$ cat config.mk
export PLATFORM = asap7
export DESIGN_NAME = tx_vthernet_mac
export DESIGN_NICKNAME = d
export VERILOG_FILES = /design/src/rtl/tx_vthernet_mac.sv
export SDC_FILE = /design/constraint.sdc
export NUM_CORES = 1
export LEC_CHECK = 0
export BUFFER_PORTS_ARGS = -buffer_cell BUFx4_ASAP7_75t_R
export CELL_PAD_IN_SITES_DETAIL_PLACEMENT = 1
export CELL_PAD_IN_SITES_GLOBAL_PLACEMENT = 1
export CORE_ASPECT_RATIO = 0.8
export CORE_MARGIN = 0.75
export CORE_UTILIZATION = 30
export CORNER = BC
export CTS_BUF_LIST = BUFx16f_ASAP7_75t_R
export CTS_CLUSTER_DIAMETER = 5
export DETAILED_ROUTE_END_ITERATION = 8
export PLACE_DENSITY_LB_ADDON = 0.1
export SKIP_CTS_REPAIR_TIMING = 1
export SKIP_LAST_GASP = 1
export SLEW_MARGIN = 20
export SYNTH_ARGS = -nofsm -noshare
export SYNTH_HDL_FRONTEND = slang
export SYNTH_SLANG_ARGS = --single-unit
export TNS_END_PERCENT = 10
$ cat constraint.sdc
# times in ps, capacitances in fF
create_clock -name wb_clk_i -period 351 [get_ports wb_clk_i]
set_input_delay 35.1 -clock wb_clk_i [delete_from_list [all_inputs] [get_ports wb_clk_i]]
set_output_delay 35.1 -clock wb_clk_i [all_outputs]
set_load 5 [all_outputs]
$ cat src/rtl/tx_vthernet_mac.sv
// -----------------------------------------------------------------------------
// tx_vthernet_mac -- GMII transmit MAC.
//
// On an accepted start command the MAC streams one frame onto GMII. The frame
// is the preamble (0x55 x PRE_LEN), the SFD (0xD5), tx_len bytes read from the
// TX byte buffer, zero padding up to MIN_FRAME bytes, and the CRC-32 FCS sent
// least significant byte first. The inter-frame gap follows, and then a
// one-cycle completion interrupt. Everything runs on wb_clk_i (125 MHz).
//
// Ports
//   wb_clk_i     in   clock
//   wb_rst_i     in   synchronous active-high reset
//   tx_start     in   start request, looked at only while idle
//   tx_len       in   frame byte count (excl. FCS), captured with tx_start
//   tx_busy      out  frame in progress, from accept to the end of the IFG
//   tx_irq       out  one-cycle pulse after the last IFG cycle
//   tx_err       out  one-cycle pulse when a start is rejected (bad length)
//   tx_mem_rd    out  buffer read enable
//   tx_mem_addr  out  buffer read address
//   tx_mem_dout  in   buffer read data, valid one cycle after tx_mem_rd
//   TX_EN        out  GMII transmit enable
//   TXD          out  GMII transmit data
//   TX_ER        out  GMII transmit error, tied low
// -----------------------------------------------------------------------------
module tx_vthernet_mac #(
    parameter int ADDR_W    = 11,
    parameter int MAX_LEN   = 1514,
    parameter int MIN_FRAME = 60,
    parameter int PRE_LEN   = 7,
    parameter int IFG_BYTES = 12
) (
    input  logic              wb_clk_i,
    input  logic              wb_rst_i,
    input  logic              tx_start,
    input  logic [ADDR_W-1:0] tx_len,
    output logic              tx_busy,
    output logic              tx_irq,
    output logic              tx_err,
    output logic              tx_mem_rd,
    output logic [ADDR_W-1:0] tx_mem_addr,
    input  logic [7:0]        tx_mem_dout,
    output logic              TX_EN,
    output logic [7:0]        TXD,
    output logic              TX_ER
);

    // Byte counter is one bit wider than the address so it never wraps.
    localparam int CW = ADDR_W + 1;

    localparam logic [CW-1:0] PRE_LAST  = CW'(PRE_LEN - 1);
    localparam logic [CW-1:0] PAD_LAST  = CW'(MIN_FRAME - 1);
    localparam logic [CW-1:0] IFG_LAST  = CW'(IFG_BYTES - 1);
    localparam logic [CW-1:0] FCS_LAST  = CW'(3);
    localparam logic [CW-1:0] MAX_LEN_C = CW'(MAX_LEN);
    localparam logic [CW-1:0] MIN_FR_C  = CW'(MIN_FRAME);
    localparam logic [31:0]   CRC_POLY  = 32'hEDB8_8320;

    typedef enum logic [2:0] {
        S_IDLE,
        S_PREAMBLE,
        S_SFD,
        S_DATA,
        S_PAD,
        S_FCS,
        S_IFG
    } state_t;

    state_t              state_q, state_d;
    logic [CW-1:0]       cnt_q, cnt_d;
    logic [ADDR_W-1:0]   len_q, len_d;
    logic [31:0]         crc_q, crc_d;
    logic                tx_en_q, tx_en_d;
    logic [7:0]          txd_q, txd_d;
    logic                busy_q, busy_d;
    logic                irq_q, irq_d;
    logic                err_q, err_d;
    logic                rd_q, rd_d;
    logic [ADDR_W-1:0]   addr_q, addr_d;

    logic [CW-1:0]       len_ext;
    logic [CW-1:0]       next_rd_idx;
    logic [31:0]         fcs;

    // One byte of the reflected CRC-32 update, LSB first.
    function automatic logic [31:0] crc_step(input logic [31:0] c, input logic [7:0] b);
        logic [31:0] r;
        r = c ^ {24'h0, b};
        for (int k = 0; k < 8; k++) begin
            r = r[0] ? ((r >> 1) ^ CRC_POLY) : (r >> 1);
        end
        return r;
    endfunction

    assign len_ext     = {1'b0, len_q};
    assign next_rd_idx = {1'b0, addr_q} + CW'(1);
    assign fcs         = ~crc_q;

    always_comb begin
        // NOTE: every signal gets a default first so no path leaves it unassigned (no latch).
        state_d = state_q;
        cnt_d   = cnt_q;
        len_d   = len_q;
        err_d   = 1'b0;

        // Next-state logic. cnt runs through DATA and on into PAD so the pad
        // ends when the combined byte count reaches MIN_FRAME.
        unique case (state_q)
            S_IDLE: begin
                if (tx_start) begin
                    if ((tx_len != '0) && ({1'b0, tx_len} <= MAX_LEN_C)) begin
                        state_d = S_PREAMBLE;
                        cnt_d   = '0;
                        len_d   = tx_len;
                    end else begin
                        err_d = 1'b1;
                    end
                end
            end
            S_PREAMBLE: begin
                if (cnt_q == PRE_LAST) begin
                    state_d = S_SFD;
                    cnt_d   = '0;
                end else begin
                    cnt_d = cnt_q + CW'(1);
                end
            end
            S_SFD: begin
                state_d = S_DATA;
                cnt_d   = '0;
            end
            S_DATA: begin
                if (cnt_q == len_ext - CW'(1)) begin
                    if (len_ext < MIN_FR_C) begin
                        state_d = S_PAD;
                        cnt_d   = cnt_q + CW'(1);
                    end else begin
                        state_d = S_FCS;
                        cnt_d   = '0;
                    end
                end else begin
                    cnt_d = cnt_q + CW'(1);
                end
            end
            S_PAD: begin
                if (cnt_q == PAD_LAST) begin
                    state_d = S_FCS;
                    cnt_d   = '0;
                end else begin
                    cnt_d = cnt_q + CW'(1);
                end
            end
            S_FCS: begin
                if (cnt_q == FCS_LAST) begin
                    state_d = S_IFG;
                    cnt_d   = '0;
                end else begin
                    cnt_d = cnt_q + CW'(1);
                end
            end
            S_IFG: begin
                if (cnt_q == IFG_LAST) begin
                    state_d = S_IDLE;
                    cnt_d   = '0;
                end else begin
                    cnt_d = cnt_q + CW'(1);
                end
            end
            default: begin
                state_d = S_IDLE;
                cnt_d   = '0;
            end
        endcase

        // Outputs are registered, so they are decoded from the state being
        // entered: the wire shows exactly what the next state stands for.
        tx_en_d = 1'b0;
        txd_d   = 8'h00;
        crc_d   = crc_q;
        unique case (state_d)
            S_PREAMBLE: begin
                tx_en_d = 1'b1;
                txd_d   = 8'h55;
                crc_d   = 32'hFFFF_FFFF;
            end
            S_SFD: begin
                tx_en_d = 1'b1;
                txd_d   = 8'hD5;
            end
            S_DATA: begin
                tx_en_d = 1'b1;
                txd_d   = tx_mem_dout;
                crc_d   = crc_step(crc_q, tx_mem_dout);
            end
            S_PAD: begin
                tx_en_d = 1'b1;
                txd_d   = 8'h00;
                crc_d   = crc_step(crc_q, 8'h00);
            end
            S_FCS: begin
                tx_en_d = 1'b1;
                unique case (cnt_d[1:0])
                    2'd0:    txd_d = fcs[7:0];
                    2'd1:    txd_d = fcs[15:8];
                    2'd2:    txd_d = fcs[23:16];
                    default: txd_d = fcs[31:24];
                endcase
            end
            default: begin
                tx_en_d = 1'b0;
                txd_d   = 8'h00;
            end
        endcase

        busy_d = (state_d != S_IDLE);
        irq_d  = (state_q == S_IFG) && (state_d == S_IDLE);

        // Buffer reads run one per cycle, len reads in total, starting in the
        // last preamble cycle. With the one-cycle buffer latency and the output
        // register each byte reaches TXD two cycles after its read.
        rd_d   = 1'b0;
        addr_d = addr_q;
        if (rd_q && (next_rd_idx < len_ext)) begin
            rd_d   = 1'b1;
            addr_d = addr_q + ADDR_W'(1);
        end else if ((state_d == S_PREAMBLE) && (cnt_d == PRE_LAST)) begin
            rd_d   = 1'b1;
            addr_d = '0;
        end
    end

    // NOTE: sequential state uses non-blocking assignments so all flops update together.
    always_ff @(posedge wb_clk_i) begin
        // NOTE: reset is synchronous and clears every flop, so a reset mid-frame
        // drops TX_EN on the same edge and no stale read or interrupt survives.
        if (wb_rst_i) begin
            state_q <= S_IDLE;
            cnt_q   <= '0;
            len_q   <= '0;
            crc_q   <= 32'hFFFF_FFFF;
            tx_en_q <= 1'b0;
            txd_q   <= 8'h00;
            busy_q  <= 1'b0;
            irq_q   <= 1'b0;
            err_q   <= 1'b0;
            rd_q    <= 1'b0;
            addr_q  <= '0;
        end else begin
            state_q <= state_d;
            cnt_q   <= cnt_d;
            len_q   <= len_d;
            crc_q   <= crc_d;
            tx_en_q <= tx_en_d;
            txd_q   <= txd_d;
            busy_q  <= busy_d;
            irq_q   <= irq_d;
            err_q   <= err_d;
            rd_q    <= rd_d;
            addr_q  <= addr_d;
        end
    end

    assign TX_EN       = tx_en_q;
    assign TXD         = txd_q;
    assign TX_ER       = 1'b0;
    assign tx_busy     = busy_q;
    assign tx_irq      = irq_q;
    assign tx_err      = err_q;
    assign tx_mem_rd   = rd_q;
    assign tx_mem_addr = addr_q;

endmodule

# Yosys cells after proc, flatten, opt, wreduce, memory -nomap -nowiden
# Cells that the tools add are included.
# word_totals
register_bits	82
wordCells	114
out_inout_bits	25
in_bits	22
# classes
mux	43
n_eq_ne	19
reduce_logical	14
addsub	4
n_lt_le_gt_ge	3
n_bitwise	20
# op_table
cell	n
$mux 32	16
$not 13->14	16
$mux 12	8
$pmux 32 s3	1
$pmux 12 s6	1
$not 32->32	1
$pmux 8 s4	1
$xor 32x8->32	1
$eq 12x3->1 const B	2
$pmux 8 s3	1
$mux 11	2
$mux 3	7
$pmux 3 s7	1
$eq 3x3->1 const B	5
$add 11x1->12 const B	1
$add 12x1->12 const B	1
$eq 12x12->1	1
$eq 12x2->1 const B	1
$eq 12x4->1 const B	1
$eq 12x6->1 const B	1
$eq 3x2->1 const B	4
$lt 12x11->1	1
$sub 11x1->12 const B	1
$add 11x1->11 const B	1
16 further kinds	27

# Depth between registers and ports, before layout
# Gate-level depths: netlist of the first run.
# logic_depth
depth_word	18
mapped_depth	14
depth_no_buf	10

# Worst setup path after synthesis of the first run
# Ideal clock, no wire load.
# synth_timing
path_kind	register to register
from	register cnt_q[9]
to	register crc_q[18]
path_stages_with_launch	13
period_less_slack_ps	339.3
setup_slack_ps	11.7
setup_time_ps	14.2
arrival_ps	325.1
path_buffers	2
required_time_ps	336.8
cell_sequence	DFFHQNx1 > XNOR2x2 > OR5x1 > OA22x2 > OR5x1 > NOR2x1 > AO221x2 > AND3x1 > BUFx3 > NOR3x2 > BUFx3 > AO222x2 > NAND2x1
# synth_via
elab_chain_len	5
word_cells_on_any_way	16
classes_between	8 x eq/ne; 7 x mux; 1 x reduce/logical
# synth_lines
element	line	rtl
start: declaration	69	logic [CW-1:0] cnt_q, cnt_d;
start signal: assignment	249	cnt_q <= cnt_d;
$eq 12x4->1, or another cell as far along	161	if (cnt_q == IFG_LAST) begin
$mux 3, on equally long branches	--	
$pmux 3 s7 *	107	unique case (state_q)
$eq 3x3->1, or another cell as far along	179	unique case (state_d)
$pmux 32 s3 / $reduce_bool 3->1 (equally long branches)	--	
end signal: assignment	251	crc_q <= crc_d;
end: declaration	71	logic [31:0] crc_q, crc_d;
# Every way passes the cells marked *; elsewhere a longest branch is shown, timed or not.
# A chain may end at the register's enable or synchronous reset.

# Worst setup path after layout of the first run
# layout_timing
from	register len_q[2]
to	register addr_q[9] (netlist: tx_mem_addr[9])
# layout_via
elab_chain_len	7
word_cells_on_any_way	16
classes_between	1 x add/sub; 2 x order compare; 3 x eq/ne; 7 x mux; 3 x reduce/logical
# layout_lines
element	line	rtl
start: declaration	70	logic [ADDR_W-1:0] len_q, len_d;
start signal: assignment	250	len_q <= len_d;
$sub 11x1->12 / $lt 11x6->1 (equally long branches)	132, 133	
$eq 12x12->1, or another cell as far along	132	if (cnt_q == len_ext - CW'(1)) begin
$mux 12 / $mux 3 (equally long branches)	132	
$pmux 12 s6 / $pmux 3 s7 (equally long branches)	107	
$eq 12x3->1 / $eq 3x1->1 (equally long branches)	225	end else if ((state_d == S_PREAMBLE) && (cnt_d == PRE_LAST)) begin
$logic_and 1x1->1	225	
$reduce_bool 2->1 (no line)	--	
end signal: assignment	258	addr_q <= addr_d;
end: declaration	78	logic [ADDR_W-1:0] addr_q, addr_d;
# Several ways; a longest one is shown, not always the timed one.

==> flow_results.xml, run 1 <==
<?xml version="1.0" encoding="UTF-8"?>
<metrics>
  <group name="clocking">
    <metric name="ctsLongestPathBuffers" unit="">2</metric>
    <metric name="cts_max_level" unit="">3</metric>
    <metric name="cts_root_buf" unit="">BUFx16f_ASAP7_75t_R</metric>
    <metric name="tritoncts" unit="">done</metric>
    <metric name="tritoncts.num_buffers" unit="">9</metric>
    <metric name="clk-insertion-delay-late" unit="ps">41</metric>
    <metric name="worst_setup_hold_path_clk_slew" unit="ps">10</metric>
    <metric name="clock_sinks" unit="">82</metric>
  </group>
  <group name="synth">
    <metric name="synthesis.area_per_instance" unit="um^2">0.126</metric>
    <metric name="netlist.top_cell.by_area" unit="">DFFHQNx1_ASAP7_75t_R</metric>
    <metric name="synthesis.nets" unit="">823</metric>
    <metric name="synth.yosys.seq_area_share" unit="%">23.6</metric>
    <metric name="synthArstFlopShare" unit="%">0</metric>
    <metric name="synth.area.top_cells" unit="">DFFHQNx1_ASAP7_75t_R 24%, XNOR2x2_ASAP7_75t_R 17%, AO21x1_ASAP7_75t_R 6.5%</metric>
    <metric name="netlist_instances" unit="">801</metric>
    <metric name="yosys.cell_types.count" unit="">43</metric>
    <metric name="synth_top_area_share" unit="%">23.6</metric>
    <metric name="postSynthRegisterBits" unit="">82</metric>
    <metric name="synth_most_common_cell" unit="">XNOR2x2_ASAP7_75t_R</metric>
    <metric name="synth_warnings" unit="">1</metric>
    <metric name="ys.flop_type" unit="">DFFHQNx1_ASAP7_75t_R</metric>
    <metric name="synth_commonest_cells" unit="">107 x XNOR2x2_ASAP7_75t_R, 82 x DFFHQNx1_ASAP7_75t_R, 75 x AO21x1_ASAP7_75t_R</metric>
    <metric name="synthesized_cell_area" unit="um^2">101</metric>
  </group>
  <group name="route">
    <metric name="detail_route.wirelength" unit="um">2880</metric>
    <metric name="routed_length_on_m2" unit="um">1460</metric>
    <metric name="drc" unit="">0</metric>
    <metric name="first_pass_iteration_count_of_the_detailed_router" unit="">4</metric>
    <metric name="num_vias" unit="">7890</metric>
    <metric name="route.detailed.vias_per_inst" unit="">7.95</metric>
    <metric name="m3_wirelength" unit="um">1210</metric>
    <metric name="antenna_left" unit="">0</metric>
    <metric name="top_layer" unit="">M5</metric>
    <metric name="drtIter0Drc" unit="">195</metric>
    <metric name="post_drt_wl_per_cell" unit="um">2.90</metric>
    <metric name="routed_wl_m4" unit="um">164</metric>
  </group>
  <group name="critical_path">
    <metric name="regToRegEndpoint" unit="">tx_mem_addr[9]$_SDFFE_PP0P_</metric>
    <metric name="worst-endpoint-required" unit="ps">385</metric>
    <metric name="worstSetupEndpointType" unit="">flop</metric>
    <metric name="worstSetupStartpoint" unit="">len_q[2]$_SDFFE_PP0P_</metric>
    <metric name="timing.critical_path.slowest_stage_cell" unit="">DFFHQNx2_ASAP7_75t_R</metric>
    <metric name="type_of_the_worst_setup_path" unit="">flop to flop</metric>
    <metric name="regToRegSetupSlack" unit="ps">5</metric>
    <metric name="path_cells" unit="">BUFx3 &gt; XNOR2x2 &gt; OR3x1 &gt; AO32x1 &gt; OR5x1 &gt; OA31x2 &gt; BUFx6f &gt; AO21x1 &gt; AND2x2 &gt; OR4x1 &gt; OR4x2 &gt; AND4x2</metric>
    <metric name="crit_path_end" unit="">tx_mem_addr[9]$_SDFFE_PP0P_</metric>
    <metric name="worst-r2r-cell-count" unit="">12</metric>
    <metric name="worst_r2r_startpoint" unit="">len_q[2]$_SDFFE_PP0P_</metric>
    <metric name="slowest_delay" unit="ps">51</metric>
    <metric name="critical_path_peak_fanout" unit="">8</metric>
    <metric name="worstSetupStartpointType" unit="">flop</metric>
    <metric name="cp_data_arrival_time" unit="ps">380</metric>
  </group>
  <group name="placement">
    <metric name="place_hpwl" unit="um">2230</metric>
    <metric name="placement.io_buffers" unit="">45</metric>
    <metric name="dpl_cell_area" unit="um^2">111</metric>
    <metric name="place.detailed.instances" unit="">971</metric>
    <metric name="gp_routability_congestion" unit="">0.580</metric>
  </group>
  <group name="final_layout">
    <metric name="layout-drive-gt1-share" unit="%">47.2</metric>
    <metric name="area_growth_syn_to_layout" unit="%">13.8</metric>
    <metric name="post-route-cell-area" unit="um^2">115</metric>
    <metric name="layout.filler_cells" unit="">1854</metric>
    <metric name="final-instance-count-excl-fill" unit="">993</metric>
    <metric name="insertedDiodeCount" unit="">0</metric>
    <metric name="final-seq-area" unit="um^2">24.0</metric>
    <metric name="fin_nets" unit="">890</metric>
    <metric name="total_area_of_multi_input_combinational_cells" unit="um^2">69.7</metric>
  </group>
  <group name="timing">
    <metric name="fmax" unit="MHz">2890</metric>
    <metric name="max-slew-margin-rel" unit="%">72.7</metric>
    <metric name="final_hold_viol_count" unit="">0</metric>
    <metric name="final_period_minus_worst_setup_slack" unit="ps">346</metric>
    <metric name="clock_skew" unit="ps">4.03</metric>
    <metric name="post-route-period-util" unit="%">98.6</metric>
    <metric name="max_slew_violation_count" unit="">0</metric>
    <metric name="grt_setup_unrepaired" unit="">yes</metric>
    <metric name="totalNegativeSetupSlack" unit="ps">0</metric>
    <metric name="worst_pin_slew" unit="ps">87.4</metric>
    <metric name="setup-violations-final" unit="">0</metric>
    <metric name="holdWs" unit="ps">14.7</metric>
  </group>
  <group name="die">
    <metric name="design.die.area" unit="um^2">395</metric>
    <metric name="ios" unit="">47</metric>
    <metric name="row_count" unit="">60</metric>
    <metric name="die_x" unit="um">22.0</metric>
    <metric name="starting_density_of_the_core" unit="%">30.4</metric>
    <metric name="chipHeight" unit="um">17.9</metric>
    <metric name="core-area" unit="um^2">332</metric>
  </group>
  <group name="run_status">
    <metric name="status" unit="">finished, final reports clean</metric>
  </group>
  <group name="global_route">
    <metric name="first_global_vias" unit="">7141</metric>
    <metric name="grtUsageTotal" unit="%">8.84</metric>
    <metric name="grt_overflow" unit="">0</metric>
    <metric name="grt_start_max_net_pins" unit="">37</metric>
    <metric name="global_route_wire_length_before_repair" unit="um">4290</metric>
  </group>
  <group name="flow_run">
    <metric name="max_cap_violations" unit="">0</metric>
  </group>
  <group name="pwr">
    <metric name="worst_ir_drop_vdd" unit="V">0.00365</metric>
    <metric name="power_per_cell_area" unit="nW/um^2">9590</metric>
    <metric name="cellLeakagePower" unit="nW">88.8</metric>
  </group>
  <group name="worst_hold_path">
    <metric name="hold_class" unit="">primary input to flop</metric>
  </group>
</metrics>
[routing by layer]
| metal | vias to the layer above | track usage (%) |
|---|---|---|
| M5 | 0 | 1.48 |
| M3 | 354 | 15.1 |
| M2 | 4569 | 24.9 |
| M1 | 2922 | - |
| M7 | - | 0 |
| M6 | 0 | 0 |
| M4 | 45 | 1.87 |
[cells by family after synthesis]
group | synth area share (%)
AND/OR/NAND/NOR | 22.4
adder cells (fa/ha/maj) | 0.389
other | 0.0432
AO/OA/AOI/OAI | 23.1
flip-flops | 23.6
buffers and inverters | 7.41
XOR/XNOR | 23.0
[registers in the layout, summed over array words and instances (netlist names)]
name,cells
state_q,3
tx_busy,1
TXD,8
len_q,11
crc_q,32
tx_irq,1
tx_mem_addr,11
TX_EN,1
tx_err,1
cnt_q,12
tx_mem_rd,1
[area by class of cell]
| type | count | area share (%) |
|---|---|---|
| Inverter | 70 | 2.67 |
| Tap cell | 120 | 3.04 |
| Timing Repair Buffer | 113 | 9.56 |
| Sequential cell | 82 | 20.8 |
| Clock inverter | 5 | 0.266 |
| Multi-Input combinational cell | 591 | 60.6 |
| Clock buffer | 11 | 3.06 |
| Tie cell | 1 | 0.0380 |
[through the flow]
| step | setup slack (ps) | util, % | total power, mW |
|---|---|---|---|
| floorplan | 11.7 | - | 0.600 |
| global placement | -0.413 | 33.3 | 0.655 |
| detailed placement | -5.62 | 33.3 | 0.656 |
| CTS | -8.13 | 34.4 | 1.11 |
| global route | -1.62 | 34.6 | 1.13 |
| finish | 4.97 | 34.6 | 1.10 |
[worst max-delay path: cells and delay by family, from the launching register on]
family | cells | cell delay [ps]
flops | 1 | 51
buf+inv | 2 | 34
compound gates | 3 | 64
simple gates | 6 | 163
xor+xnor | 1 | 24
[how the worst min path moves through the flow]
stage / start / to / slack [ps] / cells past startpoint
2_1_floorplan: tx_mem_dout[1] / TXD[1]$_SDFF_PP0_ / 38 / 1
3_5_place_dp: crc_q[15]$_SDFFE_PP1P_ / crc_q[15]$_SDFFE_PP1P_ / 50 / 2
3_3_place_gp: crc_q[15]$_SDFFE_PP1P_ / crc_q[15]$_SDFFE_PP1P_ / 50 / 2
5_1_grt: tx_mem_dout[5] / TXD[5]$_SDFF_PP0_ / 13 / 2
6_report: tx_mem_dout[5] / TXD[5]$_SDFF_PP0_ / 15 / 2
4_1_cts: tx_mem_dout[5] / TXD[5]$_SDFF_PP0_ / 11 / 2
[cells in the final DEF, fill, tap and decap left out, drive strengths merged, types with 3 or more instances in the layout]
cell type / netlist / layout
OR5: 5 / 5
AO32: 29 / 29
MAJ: 3 / 3
NAND3: 4 / 4
XNOR2: 107 / 107
AND2: 58 / 58
OA31: 3 / 3
AO22: 8 / 8
OA211: 19 / 19
AND4: 11 / 11
AO222: 11 / 11
OAI21: 7 / 7
NAND2: 48 / 48
AO221: 11 / 11
DFFHQN: 82 / 82
OR3: 34 / 34
OR4: 14 / 14
INV: 70 / 75
BUF: 57 / 124
OA21: 17 / 17
XOR2: 38 / 38
AOI211: 7 / 7
NOR3: 4 / 4
OR2: 9 / 9
AOI21: 10 / 10
NOR2: 19 / 19
AND5: 6 / 6
AND3: 28 / 28
AO21: 76 / 76
[power by group]
part           switching [mW]  internal, mW
clock                   0.168         0.289
sequential            0.00785         0.363
combinational           0.130         0.147
(Power assumes the default switching activity.)
==> run 2, diff against run 1 <==
==> config.mk (replaced) <==
export PLATFORM = asap7
export DESIGN_NAME = tx_vthernet_mac
export DESIGN_NICKNAME = d
export VERILOG_FILES = /design/src/rtl/tx_vthernet_mac.sv
export SDC_FILE = /design/constraint.sdc
export NUM_CORES = 1
export LEC_CHECK = 0
export BUFFER_PORTS_ARGS = -buffer_cell BUFx4_ASAP7_75t_R
export CORE_ASPECT_RATIO = 0.8
export CORE_MARGIN = 0.75
export CORE_UTILIZATION = 30
export CORNER = BC
export CTS_BUF_LIST = BUFx16f_ASAP7_75t_R
export CTS_CLUSTER_DIAMETER = 5
export DETAILED_ROUTE_END_ITERATION = 8
export SKIP_CTS_REPAIR_TIMING = 1
export SKIP_LAST_GASP = 1
export SLEW_MARGIN = 20
export SYNTH_ARGS = -nofsm -noshare
export SYNTH_HDL_FRONTEND = slang
export SYNTH_SLANG_ARGS = --single-unit
==> run 2 against run 1 <==
  * Sequential power about the same
  * Setup slack improved by 0.75 ps
  * Combinational power about the same
  * Clock power decreased by 7.4%
  * Die area unchanged
  * First-iteration DRC count increased by 6.2%
  * Cell count decreased by 0.20%
  * Flip-flop and latch count unchanged
  * Power decreased by 2.8%
  * Sequential share of layout area about the same
  * Hold slack improved by 2.9 ps
  * Largest power group unchanged
==> flow_results.xml, run 2 (same netlist as run 1, synthesis figures left out) <==
<?xml version="1.0" encoding="UTF-8"?>
<metrics>
  <group name="critical_path">
    <metric name="type_of_the_worst_setup_path" unit="">flop to flop</metric>
    <metric name="family_with_the_most_delay_on_the_worst_path" unit="">simple AND/OR/NAND/NOR gates</metric>
    <metric name="path_cells" unit="">XOR2x1 &gt; OR5x1 &gt; AO32x1 &gt; OR5x1 &gt; OA31x2 &gt; BUFx6f &gt; AO21x1 &gt; AND2x2 &gt; OR4x1 &gt; OR4x2 &gt; AND4x2</metric>
    <metric name="slowest_delay" unit="ps">53</metric>
    <metric name="critical_path_peak_fanout" unit="">8</metric>
    <metric name="timing.critical_path.slowest_stage_cell" unit="">DFFHQNx2_ASAP7_75t_R</metric>
    <metric name="worstSetupStartpointType" unit="">flop</metric>
    <metric name="worst-endpoint-required" unit="ps">385</metric>
    <metric name="cpMostUsedCell" unit="">OR5x1_ASAP7_75t_R</metric>
    <metric name="cp_data_arrival_time" unit="ps">379</metric>
    <metric name="worstSetupEndpointType" unit="">flop</metric>
    <metric name="path_buf_inv" unit="">1</metric>
  </group>
  <group name="die">
    <metric name="row_count" unit="">60</metric>
    <metric name="ios" unit="">47</metric>
    <metric name="design.die.area" unit="um^2">395</metric>
    <metric name="core-area" unit="um^2">332</metric>
    <metric name="starting_density_of_the_core" unit="%">30.4</metric>
    <metric name="chipHeight" unit="um">17.9</metric>
    <metric name="die_x" unit="um">22.0</metric>
  </group>
  <group name="timing">
    <metric name="grt_setup_unrepaired" unit="">yes</metric>
    <metric name="fmax" unit="MHz">2900</metric>
    <metric name="totalNegativeSetupSlack" unit="ps">0</metric>
    <metric name="final_hold_viol_count" unit="">0</metric>
    <metric name="final_period_minus_worst_setup_slack" unit="ps">345</metric>
    <metric name="max-slew-margin-rel" unit="%">70.7</metric>
    <metric name="setup-violations-final" unit="">0</metric>
    <metric name="worst_pin_slew" unit="ps">93.9</metric>
    <metric name="clock_skew" unit="ps">4.24</metric>
    <metric name="max_slew_violation_count" unit="">0</metric>
    <metric name="post-route-period-util" unit="%">98.4</metric>
  </group>
  <group name="pwr">
    <metric name="power_per_cell_area" unit="nW/um^2">9330</metric>
    <metric name="cellLeakagePower" unit="nW">88.5</metric>
    <metric name="worst_ir_drop_vdd" unit="V">0.00413</metric>
    <metric name="total_power" unit="mW">1.07</metric>
  </group>
  <group name="clocking">
    <metric name="clock_sinks" unit="">82</metric>
    <metric name="cts_root_buf" unit="">BUFx16f_ASAP7_75t_R</metric>
    <metric name="cts_max_level" unit="">3</metric>
    <metric name="ctsLongestPathBuffers" unit="">2</metric>
    <metric name="tritoncts.num_buffers" unit="">9</metric>
    <metric name="clk-insertion-delay-late" unit="ps">40</metric>
    <metric name="worst_setup_hold_path_clk_slew" unit="ps">10</metric>
    <metric name="tritoncts" unit="">done</metric>
  </group>
  <group name="placement">
    <metric name="dpl_cell_area" unit="um^2">111</metric>
    <metric name="place_hpwl" unit="um">1870</metric>
    <metric name="gp_routability_congestion" unit="">0.589</metric>
    <metric name="placement.io_buffers" unit="">45</metric>
  </group>
  <group name="route">
    <metric name="first_pass_iteration_count_of_the_detailed_router" unit="">4</metric>
    <metric name="post_drt_wl_per_cell" unit="um">2.49</metric>
    <metric name="drc" unit="">0</metric>
    <metric name="drtIter0Drc" unit="">207</metric>
    <metric name="num_vias" unit="">7623</metric>
    <metric name="route.detailed.vias_per_inst" unit="">7.69</metric>
    <metric name="detail_route.wirelength" unit="um">2470</metric>
    <metric name="antenna_left" unit="">0</metric>
  </group>
  <group name="final_layout">
    <metric name="flip_flop_count_of_the_largest_register_all_copies_and_words_added" unit="">32</metric>
    <metric name="max_flop_register" unit="">crc_q</metric>
    <metric name="area_growth_syn_to_layout" unit="%">13.8</metric>
    <metric name="fin_nets" unit="">890</metric>
    <metric name="insertedDiodeCount" unit="">0</metric>
    <metric name="post-route-cell-area" unit="um^2">115</metric>
    <metric name="layout_common_cells" unit="">107 x XNOR2x2_ASAP7_75t_R, 78 x DFFHQNx1_ASAP7_75t_R, 75 x AO21x1_ASAP7_75t_R</metric>
    <metric name="layout-drive-gt1-share" unit="%">47.6</metric>
    <metric name="largest_registers" unit="">crc_q: 32 flops, cnt_q: 12 flops</metric>
    <metric name="layout_commonest_cell" unit="">XNOR2x2_ASAP7_75t_R</metric>
    <metric name="layout.filler_cells" unit="">1532</metric>
  </group>
  <group name="global_route">
    <metric name="grt_overflow" unit="">0</metric>
    <metric name="grtUsageTotal" unit="%">7.53</metric>
    <metric name="grt_start_max_net_pins" unit="">53</metric>
    <metric name="global_route_wire_length_before_repair" unit="um">3720</metric>
    <metric name="first_global_vias" unit="">6680</metric>
  </group>
  <group name="worst_hold_path">
    <metric name="hold_class" unit="">primary input to flop</metric>
  </group>
  <group name="flow_run">
    <metric name="max_cap_violations" unit="">0</metric>
  </group>
  <group name="run_status">
    <metric name="status" unit="">finished, final reports clean</metric>
  </group>
</metrics>
[run 2: worst reg2reg max path, stage by stage (launching register included)]
cell and delay [ps]:
DFFHQNx2_ASAP7_75t_R 53, XOR2x1_ASAP7_75t_R 25, OR5x1_ASAP7_75t_R 27, AO32x1_ASAP7_75t_R 20, OR5x1_ASAP7_75t_R 43, OA31x2_ASAP7_75t_R 27
BUFx6f_ASAP7_75t_R 19, AO21x1_ASAP7_75t_R 17, AND2x2_ASAP7_75t_R 16, OR4x1_ASAP7_75t_R 30, OR4x2_ASAP7_75t_R 43, AND4x2_ASAP7_75t_R 21
[run 2: per-layer routing]
| layer | global-route usage, % | vias up | wire length (um) |
|---|---|---|---|
| M6 | 0 | 0 | 0 |
| M1 | - | 2919 | - |
| M2 | 20.5 | 4233 | 1140 |
| M7 | 0 | - | 0 |
| M5 | 1.45 | 0 | 38 |
| M3 | 13.1 | 428 | 1070 |
| M4 | 1.85 | 43 | 223 |
[run 2: metrics by stage]
| step | util, % | instances | hold slack [ps] | setup WS, ps |
|---|---|---|---|---|
| floorplan | - | 801 | 37.7 | 11.7 |
| global placement | 33.3 | 972 | 50.0 | -2.37 |
| detailed placement | 33.3 | 972 | 50.3 | -3.54 |
| CTS | 34.4 | 986 | 13.1 | -5.27 |
| global route | 34.6 | 991 | 15.6 | -1.79 |
| finish | 34.6 | 991 | 17.6 | 5.71 |
[run 2: final timing paths]
| path | cells after the start | start | end | slack (ps) |
|---|---|---|---|---|
| min reg2reg | 2 | crc_q[15]$_SDFFE_PP1P_ | crc_q[15]$_SDFFE_PP1P_ | 50 |
| min | 2 | wb_rst_i | tx_mem_rd$_SDFF_PP0_ | 18 |
| max | 11 | len_q[2]$_SDFFE_PP0P_ | tx_mem_addr[6]$_SDFFE_PP0P_ | 6 |
| max reg2reg | 11 | len_q[2]$_SDFFE_PP0P_ | tx_mem_addr[6]$_SDFFE_PP0P_ | 6 |
[run 2: cell type report]
| class | instances | area, um^2 | area share, % |
|---|---|---|---|
| multi-input combinational | 591 | 69.9 | 60.7 |
| sequential | 82 | 24.0 | 20.8 |
| timing repair buffer | 113 | 11.1 | 9.67 |
| tap | 120 | 3.50 | 3.04 |
| clock buffer | 10 | 3.21 | 2.79 |
| inverter | 70 | 3.08 | 2.67 |
| clock inverter | 4 | 0.306 | 0.266 |
| tie | 1 | 0.0437 | 0.0380 |
[run 2: where the power goes]
group	leakage [nW]	internal, mW	switching, mW	total (mW)
registers	12.3	0.363	0.00728	0.371
logic	72.7	0.151	0.129	0.280
clock network	3.47	0.264	0.160	0.423
==> run 3, diff against run 2 <==
--- a/config.mk
+++ b/config.mk
@@ -5,14 +5,16 @@
 export SDC_FILE = /design/constraint.sdc
 export NUM_CORES = 1
 export LEC_CHECK = 0
+export ABC_CLOCK_PERIOD_IN_PS = 351
 export BUFFER_PORTS_ARGS = -buffer_cell BUFx4_ASAP7_75t_R
 export CORE_ASPECT_RATIO = 0.8
 export CORE_MARGIN = 0.75
-export CORE_UTILIZATION = 30
+export CORE_UTILIZATION = 45
 export CORNER = BC
-export CTS_BUF_LIST = BUFx16f_ASAP7_75t_R
+export CTS_BUF_LIST = BUFx4_ASAP7_75t_R BUFx8_ASAP7_75t_R BUFx16f_ASAP7_75t_R
 export CTS_CLUSTER_DIAMETER = 5
 export DETAILED_ROUTE_END_ITERATION = 8
+export PLACE_DENSITY = 0.66
 export SKIP_CTS_REPAIR_TIMING = 1
 export SKIP_LAST_GASP = 1
 export SLEW_MARGIN = 20
==> run 3 against run 2 <==
  * Register-to-register slack about the same
  * Die area shrank 31%
  * First-iteration DRC count grew 10%
  * Cell area down 2.1%
  * Routed wire length down 6.4%
  * Clock skew increased by 0.075 ps
  * Hold slack worse by 12 ps
  * Global-route usage rose by 2.6 points
  * Critical path type unchanged
  * Non-clock buffer count is 3 lower
  * Setup slack better by 0.53 ps
  * Clock power down 41%
  * Highest routed layer unchanged
  * Via count rose by 0.84%
==> flow_results.xml, run 3 (same netlist as run 1, synthesis figures left out) <==
<?xml version="1.0" encoding="UTF-8"?>
<metrics>
  <group name="critical_path">
    <metric name="worstSetupStartpointType" unit="">flop</metric>
    <metric name="timing.critical_path.slowest_stage_cell" unit="">DFFHQNx2_ASAP7_75t_R</metric>
    <metric name="cpMostUsedCell" unit="">OR5x1_ASAP7_75t_R</metric>
    <metric name="family_with_the_most_delay_on_the_worst_path" unit="">simple AND/OR/NAND/NOR gates</metric>
    <metric name="worst-r2r-cell-count" unit="">11</metric>
    <metric name="worstSetupEndpointType" unit="">flop</metric>
    <metric name="worst-endpoint-required" unit="ps">389</metric>
    <metric name="path_cells" unit="">XOR2x1 &gt; OR5x1 &gt; AO32x1 &gt; OR5x1 &gt; NOR2x1 &gt; AO221x2 &gt; AND3x2 &gt; NOR3x2 &gt; BUFx6f &gt; AO222x2 &gt; NAND2x1</metric>
    <metric name="slowest_delay" unit="ps">55</metric>
    <metric name="regToRegSetupSlack" unit="ps">6</metric>
    <metric name="worst_r2r_startpoint" unit="">len_q[2]$_SDFFE_PP0P_</metric>
    <metric name="critical_path_peak_fanout" unit="">20</metric>
    <metric name="cp_data_arrival_time" unit="ps">383</metric>
    <metric name="type_of_the_worst_setup_path" unit="">flop to flop</metric>
    <metric name="path_buf_inv" unit="">1</metric>
    <metric name="regToRegEndpoint" unit="">crc_q[29]$_SDFFE_PP1P_</metric>
  </group>
  <group name="die">
    <metric name="ios" unit="">47</metric>
    <metric name="row_count" unit="">49</metric>
    <metric name="starting_density_of_the_core" unit="%">45.7</metric>
    <metric name="chipHeight" unit="um">14.9</metric>
    <metric name="die_x" unit="um">18.3</metric>
    <metric name="design.die.area" unit="um^2">272</metric>
    <metric name="core-area" unit="um^2">221</metric>
  </group>
  <group name="placement">
    <metric name="place_hpwl" unit="um">1730</metric>
    <metric name="dpl_worst_slack" unit="ps">-1.90</metric>
    <metric name="dpl_cell_area" unit="um^2">110</metric>
    <metric name="gp_routability_congestion" unit="">0.575</metric>
    <metric name="placement.io_buffers" unit="">45</metric>
  </group>
  <group name="timing">
    <metric name="final_period_minus_worst_setup_slack" unit="ps">345</metric>
    <metric name="max-slew-margin-rel" unit="%">68.1</metric>
    <metric name="post-route-period-util" unit="%">98.2</metric>
    <metric name="clock_skew" unit="ps">4.32</metric>
    <metric name="grt_setup_unrepaired" unit="">no</metric>
    <metric name="worst_pin_slew" unit="ps">102</metric>
    <metric name="setup-violations-final" unit="">0</metric>
    <metric name="totalNegativeSetupSlack" unit="ps">0</metric>
    <metric name="max_slew_violation_count" unit="">0</metric>
    <metric name="final_hold_viol_count" unit="">0</metric>
    <metric name="setup_ws" unit="ps">6.24</metric>
    <metric name="fmax" unit="MHz">2900</metric>
  </group>
  <group name="worst_hold_path">
    <metric name="worstHoldEndpoint" unit="">tx_mem_rd$_SDFF_PP0_</metric>
    <metric name="hold_depth" unit="">2</metric>
    <metric name="hold_class" unit="">primary input to flop</metric>
    <metric name="min-delay-start" unit="">wb_rst_i</metric>
  </group>
  <group name="clocking">
    <metric name="clock_sinks" unit="">82</metric>
    <metric name="cts_root_buf" unit="">BUFx4_ASAP7_75t_R</metric>
    <metric name="cts_max_level" unit="">3</metric>
    <metric name="tritoncts.num_buffers" unit="">9</metric>
    <metric name="worst_setup_hold_path_clk_slew" unit="ps">23</metric>
    <metric name="tritoncts" unit="">done</metric>
    <metric name="ctsLongestPathBuffers" unit="">2</metric>
    <metric name="clk-insertion-delay-late" unit="ps">51</metric>
  </group>
  <group name="run_status">
    <metric name="status" unit="">finished, final reports clean</metric>
  </group>
  <group name="global_route">
    <metric name="first_global_vias" unit="">6637</metric>
    <metric name="grtUsageTotal" unit="%">10.2</metric>
    <metric name="grt_overflow" unit="">0</metric>
    <metric name="grt_start_max_net_pins" unit="">41</metric>
    <metric name="global_route_wire_length_before_repair" unit="um">3530</metric>
  </group>
  <group name="route">
    <metric name="drc" unit="">0</metric>
    <metric name="detail_route.wirelength" unit="um">2310</metric>
    <metric name="drtIter0Drc" unit="">228</metric>
    <metric name="post_drt_wl_per_cell" unit="um">2.38</metric>
    <metric name="route.detailed.vias_per_inst" unit="">7.94</metric>
    <metric name="num_vias" unit="">7687</metric>
    <metric name="antenna_left" unit="">0</metric>
    <metric name="first_pass_iteration_count_of_the_detailed_router" unit="">4</metric>
  </group>
  <group name="final_layout">
    <metric name="insertedDiodeCount" unit="">0</metric>
    <metric name="max_flop_register" unit="">crc_q</metric>
    <metric name="area_growth_syn_to_layout" unit="%">11.4</metric>
    <metric name="final-seq-area" unit="um^2">24.0</metric>
    <metric name="fin_nets" unit="">887</metric>
    <metric name="largest_registers" unit="">crc_q: 32 flops, cnt_q: 12 flops</metric>
    <metric name="layout_common_cells" unit="">107 x XNOR2x2_ASAP7_75t_R, 77 x DFFHQNx1_ASAP7_75t_R, 75 x AO21x1_ASAP7_75t_R</metric>
    <metric name="layout.filler_cells" unit="">1166</metric>
    <metric name="layout_commonest_cell" unit="">XNOR2x2_ASAP7_75t_R</metric>
    <metric name="flip_flop_count_of_the_largest_register_all_copies_and_words_added" unit="">32</metric>
    <metric name="total_area_of_multi_input_combinational_cells" unit="um^2">69.9</metric>
    <metric name="layout-drive-gt1-share" unit="%">47.7</metric>
    <metric name="post-route-cell-area" unit="um^2">113</metric>
  </group>
  <group name="pwr">
    <metric name="power_per_cell_area" unit="nW/um^2">7880</metric>
    <metric name="cellLeakagePower" unit="nW">86.3</metric>
    <metric name="switching_power" unit="mW">0.273</metric>
    <metric name="clock_power_share" unit="%">28.1</metric>
    <metric name="p_seq_share" unit="%">41.3</metric>
    <metric name="comb_power_share" unit="%">30.5</metric>
    <metric name="worst_ir_drop_vdd" unit="V">0.00305</metric>
    <metric name="intPower" unit="mW">0.614</metric>
    <metric name="netSwitchingFraction" unit="%">30.8</metric>
  </group>
  <group name="flow_run">
    <metric name="max_cap_violations" unit="">0</metric>
  </group>
</metrics>
run 3: cell types whose count changed in the layout (fill, tap and decap cells not counted), sizes merged:
cell / previous run / this run
INV: 74 / 75
BUF: 123 / 121
run 3: routing by layer:
layer,GRT usage (%),up-vias,wire length [um]
M1,-,2917,-
M2,28.0,4220,1050
M3,17.7,513,986
M4,2.03,37,244
M5,1.70,0,28
M6,0,0,0
M7,0,-,0
run 3: cell type report:
type / instances / area share (%)
Inverter: 70 / 2.73
Multi-Input combinational cell: 591 / 62.1
Tie cell: 1 / 0.0388
Sequential cell: 82 / 21.3
Clock inverter: 5 / 0.362
Timing Repair Buffer: 110 / 9.73
Tap cell: 98 / 2.54
Clock buffer: 11 / 1.26
run 3: power groups by stage:
stage | clock network (mW) | logic, mW | registers (mW)
floorplan | 0 | 0.225 | 0.375
global placement | 0 | 0.266 | 0.381
detailed placement | 0 | 0.267 | 0.381
CTS | 0.252 | 0.267 | 0.367
global route | 0.260 | 0.280 | 0.367
finish | 0.250 | 0.271 | 0.367
run 3: metrics by stage:
stage | hold WS [ps] | util (%) | cells | power, mW
2_1_floorplan | 37.7 | - | 801 | 0.600
3_3_place_gp | 52.6 | 49.7 | 947 | 0.647
3_5_place_dp | 52.7 | 49.7 | 947 | 0.648
4_1_cts | 1.27 | 50.5 | 963 | 0.886
5_1_grt | 2.70 | 50.9 | 968 | 0.907
6_report | 5.39 | 50.9 | 968 | 0.888
run 3: worst max path at each step:
| stage | start | to | slack (ps) | cells past startpoint |
|---|---|---|---|---|
| 6_report | len_q[2]$_SDFFE_PP0P_ | crc_q[29]$_SDFFE_PP1P_ | 6 | 11 |
| 5_1_grt | cnt_q[2]$_SDFF_PP0_ | crc_q[3]$_SDFFE_PP1P_ | 0.1 | 13 |
| 4_1_cts | len_q[2]$_SDFFE_PP0P_ | crc_q[23]$_SDFFE_PP1P_ | -3 | 11 |
| 3_5_place_dp | len_q[2]$_SDFFE_PP0P_ | tx_mem_addr[10]$_SDFFE_PP0P_ | -2 | 11 |
| 3_3_place_gp | len_q[2]$_SDFFE_PP0P_ | tx_mem_addr[10]$_SDFFE_PP0P_ | 1 | 11 |
| 2_1_floorplan | cnt_q[9]$_SDFF_PP0_ | crc_q[18]$_SDFFE_PP1P_ | 12 | 12 |
